$ cat config.mk
export PLATFORM = ihp-sg13g2
export DESIGN_NAME = add32_sched
export DESIGN_NICKNAME = d
export VERILOG_FILES = /design/src/rtl/add32_sched.sv
export SDC_FILE = /design/constraint.sdc
export NUM_CORES = 1
export LEC_CHECK = 0
export BUFFER_PORTS_ARGS = -buffer_cell sg13g2_buf_2
export CORE_ASPECT_RATIO = 0.6
export CORE_MARGIN = 20
export CORE_UTILIZATION = 39
export DETAILED_ROUTE_END_ITERATION = 8
export PLACE_DENSITY = 0.65
export SLEW_MARGIN = 20
export SYNTH_ARGS = -nofsm -noshare
export SYNTH_HDL_FRONTEND = slang
export SYNTH_SLANG_ARGS = --single-unit
$ cat constraint.sdc
create_clock -name clk -period 1.55 [get_ports clk]
set_input_delay 0.155 -clock clk [delete_from_list [all_inputs] [get_ports clk]]
set_output_delay 0.155 -clock clk [all_outputs]
set_load 0.02 [all_outputs]
$ cat src/rtl/add32_sched.sv
// rtl/add32_sched.sv - two-requester 32-bit add/sub sequenced over a shared 16-bit adder
//
// Purpose: arbitrates between two requesters (round-robin when both are
// valid), captures one operation, and runs it through an external 16-bit
// adder in two passes: low half, then high half with the carry. The result
// is presented on a valid/ready response port.
//
// Ports:
//   clk, rst_n                  clock (rising edge), async active-low reset
//   reqN_valid/ready            requester N handshake (N = 0, 1)
//   reqN_a, reqN_b, reqN_sub    operands and op select (1 = a-b, 0 = a+b)
//   add_a, add_b, add_cin       operand halves and carry-in to shared adder
//   add_s, add_cout             same-cycle sum and carry-out from shared adder
//   rsp_valid/ready             response handshake
//   rsp_sum, rsp_cout, rsp_ovf  32-bit result, carry-out of bit 31, signed overflow
//   rsp_id                      index of the requester that owns the result

module add32_sched (
  input  logic        clk,
  input  logic        rst_n,
  input  logic        req0_valid,
  output logic        req0_ready,
  input  logic [31:0] req0_a,
  input  logic [31:0] req0_b,
  input  logic        req0_sub,
  input  logic        req1_valid,
  output logic        req1_ready,
  input  logic [31:0] req1_a,
  input  logic [31:0] req1_b,
  input  logic        req1_sub,
  output logic [15:0] add_a,
  output logic [15:0] add_b,
  output logic        add_cin,
  input  logic [15:0] add_s,
  input  logic        add_cout,
  output logic        rsp_valid,
  input  logic        rsp_ready,
  output logic [31:0] rsp_sum,
  output logic        rsp_cout,
  output logic        rsp_ovf,
  output logic        rsp_id
);

  typedef enum logic [1:0] {IDLE, LO, HI, RESP} state_t;

  state_t      state, state_nxt;
  logic        ptr;          // preferred requester when both are valid
  logic [31:0] op_a;
  logic [31:0] op_b;         // effective b: already inverted for subtraction
  logic        op_cin;
  logic        op_id;
  logic        carry;        // carry out of the low half
  logic        gnt;
  logic        hs;
  logic        sel_sub;
  logic [31:0] sel_a;
  logic [31:0] sel_b;

  always_comb begin
    gnt     = (req0_valid && req1_valid) ? ptr : req1_valid;
    // ready is masked by rst_n so that all outputs read 0 while in reset
    hs      = rst_n && (state == IDLE) && (req0_valid || req1_valid);
    sel_a   = gnt ? req1_a   : req0_a;
    sel_b   = gnt ? req1_b   : req0_b;
    sel_sub = gnt ? req1_sub : req0_sub;
  end

  assign req0_ready = hs && !gnt;
  assign req1_ready = hs && gnt;
  assign rsp_valid  = (state == RESP);

  always_ff @(posedge clk or negedge rst_n) begin
    if (!rst_n) state <= IDLE;
    else        state <= state_nxt;
  end

  always_comb begin
    state_nxt = state;
    add_a     = 16'h0000;
    add_b     = 16'h0000;
    add_cin   = 1'b0;
    case (state)
      IDLE: if (hs) state_nxt = LO;
      LO: begin
        add_a     = op_a[15:0];
        add_b     = op_b[15:0];
        add_cin   = op_cin;
        state_nxt = HI;
      end
      HI: begin
        add_a     = op_a[31:16];
        add_b     = op_b[31:16];
        add_cin   = carry;
        state_nxt = RESP;
      end
      RESP: if (rsp_ready) state_nxt = IDLE;
      default: state_nxt = IDLE;
    endcase
  end

  always_ff @(posedge clk or negedge rst_n) begin
    if (!rst_n) begin
      ptr      <= 1'b0;
      op_a     <= 32'h0;
      op_b     <= 32'h0;
      op_cin   <= 1'b0;
      op_id    <= 1'b0;
      carry    <= 1'b0;
      rsp_sum  <= 32'h0;
      rsp_cout <= 1'b0;
      rsp_ovf  <= 1'b0;
      rsp_id   <= 1'b0;
    end else begin
      if (hs) begin
        op_a   <= sel_a;
        op_b   <= sel_sub ? ~sel_b : sel_b;
        op_cin <= sel_sub;
        op_id  <= gnt;
        ptr    <= ~gnt;
      end
      if (state == LO) begin
        rsp_sum[15:0] <= add_s;
        carry         <= add_cout;
      end
      if (state == HI) begin
        rsp_sum[31:16] <= add_s;
        rsp_cout       <= add_cout;
        // overflow: operands of equal sign yielding a result of the other sign
        rsp_ovf        <= (op_a[31] == op_b[31]) && (add_s[15] != op_a[31]);
        rsp_id         <= op_id;
      end
    end
  end

endmodule

After elaboration in Yosys (flattened, before gate mapping)
Cells that the tools add are included.

word-level totals
  register bits after elaboration = 105
  input port bits = 152
  word-level logic and storage cells = 42

cells by class
  equality and inequality tests = 7
  multiplexer cells = 11
  bitwise gates (word level) = 2
  reduce and logical (&&, ||, !) cells = 10

operator list
  cell                count
  $mux 32             3
  $pmux 16 s2         2
  $not 32->32         1
  $pmux 2 s4          1
  $logic_and 1x1->1   6
  $eq 2x2->1 const B  2
  $mux 2              2
  $eq 2x1->1 const B  1
  $logic_not 2->1     1
  $mux 1              2
  $ne 2x1->1 const B  1
  $ne 2x2->1 const B  1
  $pmux 1 s2          1
  $reduce_and 2->1    1
  $eq 1x1->1          1
  $logic_not 1->1     1
  $logic_or 1x1->1    1
  $ne 1x1->1          1
  $not 1->1           1

Depth between registers and ports, before layout
  word-level depth = 5
  mapped depth = 6
  mapped depth without buffers = 4

Least setup slack after synthesis
OpenSTA, ideal clock, no wires.

  kind = flip-flop to output port
  from = register state[1]
  to = output port add_a[0]
  arrival = 0.719 ns
  setup slack = 0.676 ns
  cell stages (with the launch flop) = 6
  buffers on the path = 2
  cell sequence = dfrbpq_1 > nor2b_1 > buf_2 > buf_2 > a22oi_1 > inv_1

between the ends
  cells in the longest elaborated chain, start to end = 2
  elaborated cells on any way between the ends = 3
  classes of those cells = eq/ne (2); mux (1)

RTL lines
  what                                      line  text
  start, declared                           46    state_t state, state_nxt;
  start signal, assigned                    74    else state <= state_nxt;
  $eq 2x2->1 or $eq 2x1->1 (tied branches)  82    case (state)
  $pmux 16 s2 (*)                           82
  end, declared                             31    output logic [15:0] add_a,

Every way passes the cells marked *; elsewhere a longest branch is shown, timed or not.

Worst setup path in the final report
  from = register state[1]
  to = output port req1_ready

between the ends
  cells in the longest elaborated chain, start to end = 4

RTL lines
  what                             line  text
  $logic_not 2->1                  62    hs = rst_n && (state == IDLE) && (req0_valid || req1_valid);
  $logic_and 1x1->1 (2 in series)  62
  $logic_and 1x1->1                69    assign req1_ready = hs && gnt;
  end, declared                    27    output logic req1_ready,

Every way passes these cells.

==> results.toml <==
[run_status]
status = "complete, but fails checks"
violations = "fanout limit"

[placed_design]
hpwl_um = 21500
portBuffers = 222
dpl_cell_area_um2 = 12200
globalplace.congestion = 0.577
dp_worst_setup_slack_ps = 262

[sta]
setup_tns_ps = 0
rsz0062_at_grt = "no"
drv_fanout = 1
max_freq_mhz = 694
relSlewSlack_pct = 86.6
report.final.slew_viol_count = 0
tightest_slew_ps = 335
setup_violations = 0
finalCritPeriodShare_pct = 93.0
worst_slack_ps = 108
post-route-min-period_ps = 1440
skew_ps = 11.7
finalHoldViolations = 0

[logic_synthesis]
yosysTopAreaCellShare_pct = 51.1
yosys.area.top_type = "dfrbpq_1"
postSynthCellCount = 529
yosys_warnings = 1
ys_seq_area_share_pct = 51.1
ys_ff_latch = 105
ys_types = 21
syn_area_per_cell_um2 = 19.0
synth.area.top_cells = "dfrbpq_1 (51%), mux2_1 (12%), xnor2_1 (9.2%)"
ys.flop_type = "dfrbpq_1"
synth_fp_nets = 681
syn-cell-area_um2 = 10100

[cells_and_area]
antenna_cells = 0
final_cell_mix = "buf_2 (236), dfrbpq_1 (105), nand2_1 (101)"
layout_commonest_cell = "buf_2"
fin_nets = 975
layout-drive-gt1-share_pct = 32.5
utilization_pct = 52.8
syn2layout_area_growth_pct = 31.2
fillers = 1406
final_area_um2 = 13200

[worst_hold_path]
worstHoldPathType = "primary input to register"

[die]
initial_core_util_pct = 40.2
die_area_um2 = 40700
die_h_um = 164
die_w_um = 247
ios = 223
tap_cells = 0
rows = 32
core_area_um2 = 25000

[grt]
grt_antenna_before_repair = 0
grt_pass1_vias = 5315
grt_max_degree = 17
grt_use_total_pct = 8.41
gr-total-overflow = 0
grt_pass1_wl_um = 38800

[setup_path]
crit_arrival_ps = 1290
crit_type = "register to output pin"
crit_fanout = 8
crit_path_end_kind = "output pin"
startpoint_type = "register"
crit_required_ps = 1390

[clocking]
clk_latency_ps = 300
cts_buffer_depth = 2
cts_root_buf = "buf_8"
clock-sinks = 105
cts_buffers = 17
cts_tree = "built"
path_clk_slew_ps = 30
htreeDepth = 4

[drt]
drtIter0Drc = 311
drt_first_pass_iters = 6
wl_per_cell_um = 31.0
antenna_left = 0
vias = 4666
via_per_inst = 5.64
wirelength_um = 25700
drc = 0

[job]
cap_viol_max_count = 0

[pwr]
leakage_nw = 837
power_density_nw_per_um2 = 900
vdd_drop_max_mv = 12.9
logic make-up after synthesis:
logic type             Yosys count  share of synthesized area [%]
multiplexers                    69                           12.4
AO/OA/AOI/OAI                  102                           10.4
flip-flops                     105                           51.1
XOR/XNOR                        64                           9.23
AND/OR/NAND/NOR                113                           8.46
buffers and inverters           76                           8.33
worst max-delay path, cell delays in order (launching register included):
cell      delay [ps]
dfrbpq_1         220
nor2_2           110
and4_2           290
buf_1            210
buf_2            160
synth_stat cells (all sizes together) (2+ instances only):
cell	n
buf	43
a21oi	2
xnor2	64
o21ai	32
inv	33
dfrbpq	105
nor2	3
and4	2
mux2	69
nor2b	3
nand2	101
a22oi	66
a21o	2
report_power, final:
part	internal [W]	switching, W
Combinational	0.00175	0.00186
Sequential	0.00542	0.000488
Clock	0.00156	0.000800
Total	0.00874	0.00315
layer usage:
layer | up-vias | track usage [%] | routed length (um)
Metal1 | 2469 | - | -
Metal2 | 2143 | 21.2 | 14200
Metal3 | 54 | 13.4 | 11200
Metal4 | 0 | 0 | 269
Metal5 | - | 0 | 0
area by class of cell:
class | instances | area [um^2] | area share, %
flip-flops and latches | 105 | 5140 | 38.9
multi-input cells | 348 | 4090 | 31.0
clock buffers | 17 | 749 | 5.67
clock inverters | 7 | 38.1 | 0.288
repair buffers | 318 | 3000 | 22.7
inverters | 33 | 180 | 1.36
sequential cells by signal (all words and copies together), names as in the netlist:
| name | cells |
|---|---|
| op_cin | 1 |
| rsp_sum | 32 |
| op_id | 1 |
| ptr | 1 |
| rsp_ovf | 1 |
| state | 2 |
| op_a | 32 |
| rsp_cout | 1 |
| carry | 1 |
| rsp_id | 1 |
| op_b | 32 |
stage by stage:
step           total power [W]  hold slack [ps]  std cells
2_1_floorplan          0.00801              228        529
3_3_place_gp           0.00945              276        788
3_5_place_dp           0.00954              277        788
4_1_cts                 0.0119            0.123        816
5_1_grt                 0.0125             2.88        828
6_report                0.0119             21.7        828
repair_timing:
action	in CTS	in global routing
hold buffers	4	8
setup buffers	0	4
endpoints found under the hold margin	4	8
endpoints found under the setup margin	6	3
resized for setup	2	1
worst paths after layout:
kind	from	end	slack, ps	cells past startpoint
min in group asynchronous	rst_n	rsp_sum[10]	230	2
max in group asynchronous	rst_n	op_a[9]	790	4
hold / removal	req1_a[11]	op_a[11]	20	3
hold reg to reg	op_b[11]	op_b[11]	280	2
setup reg to reg	state[1]	op_a[9]	310	6
setup / recovery	state[1]	req1_ready	110	4
No activity file was read; power rests on OpenSTA's default activity.
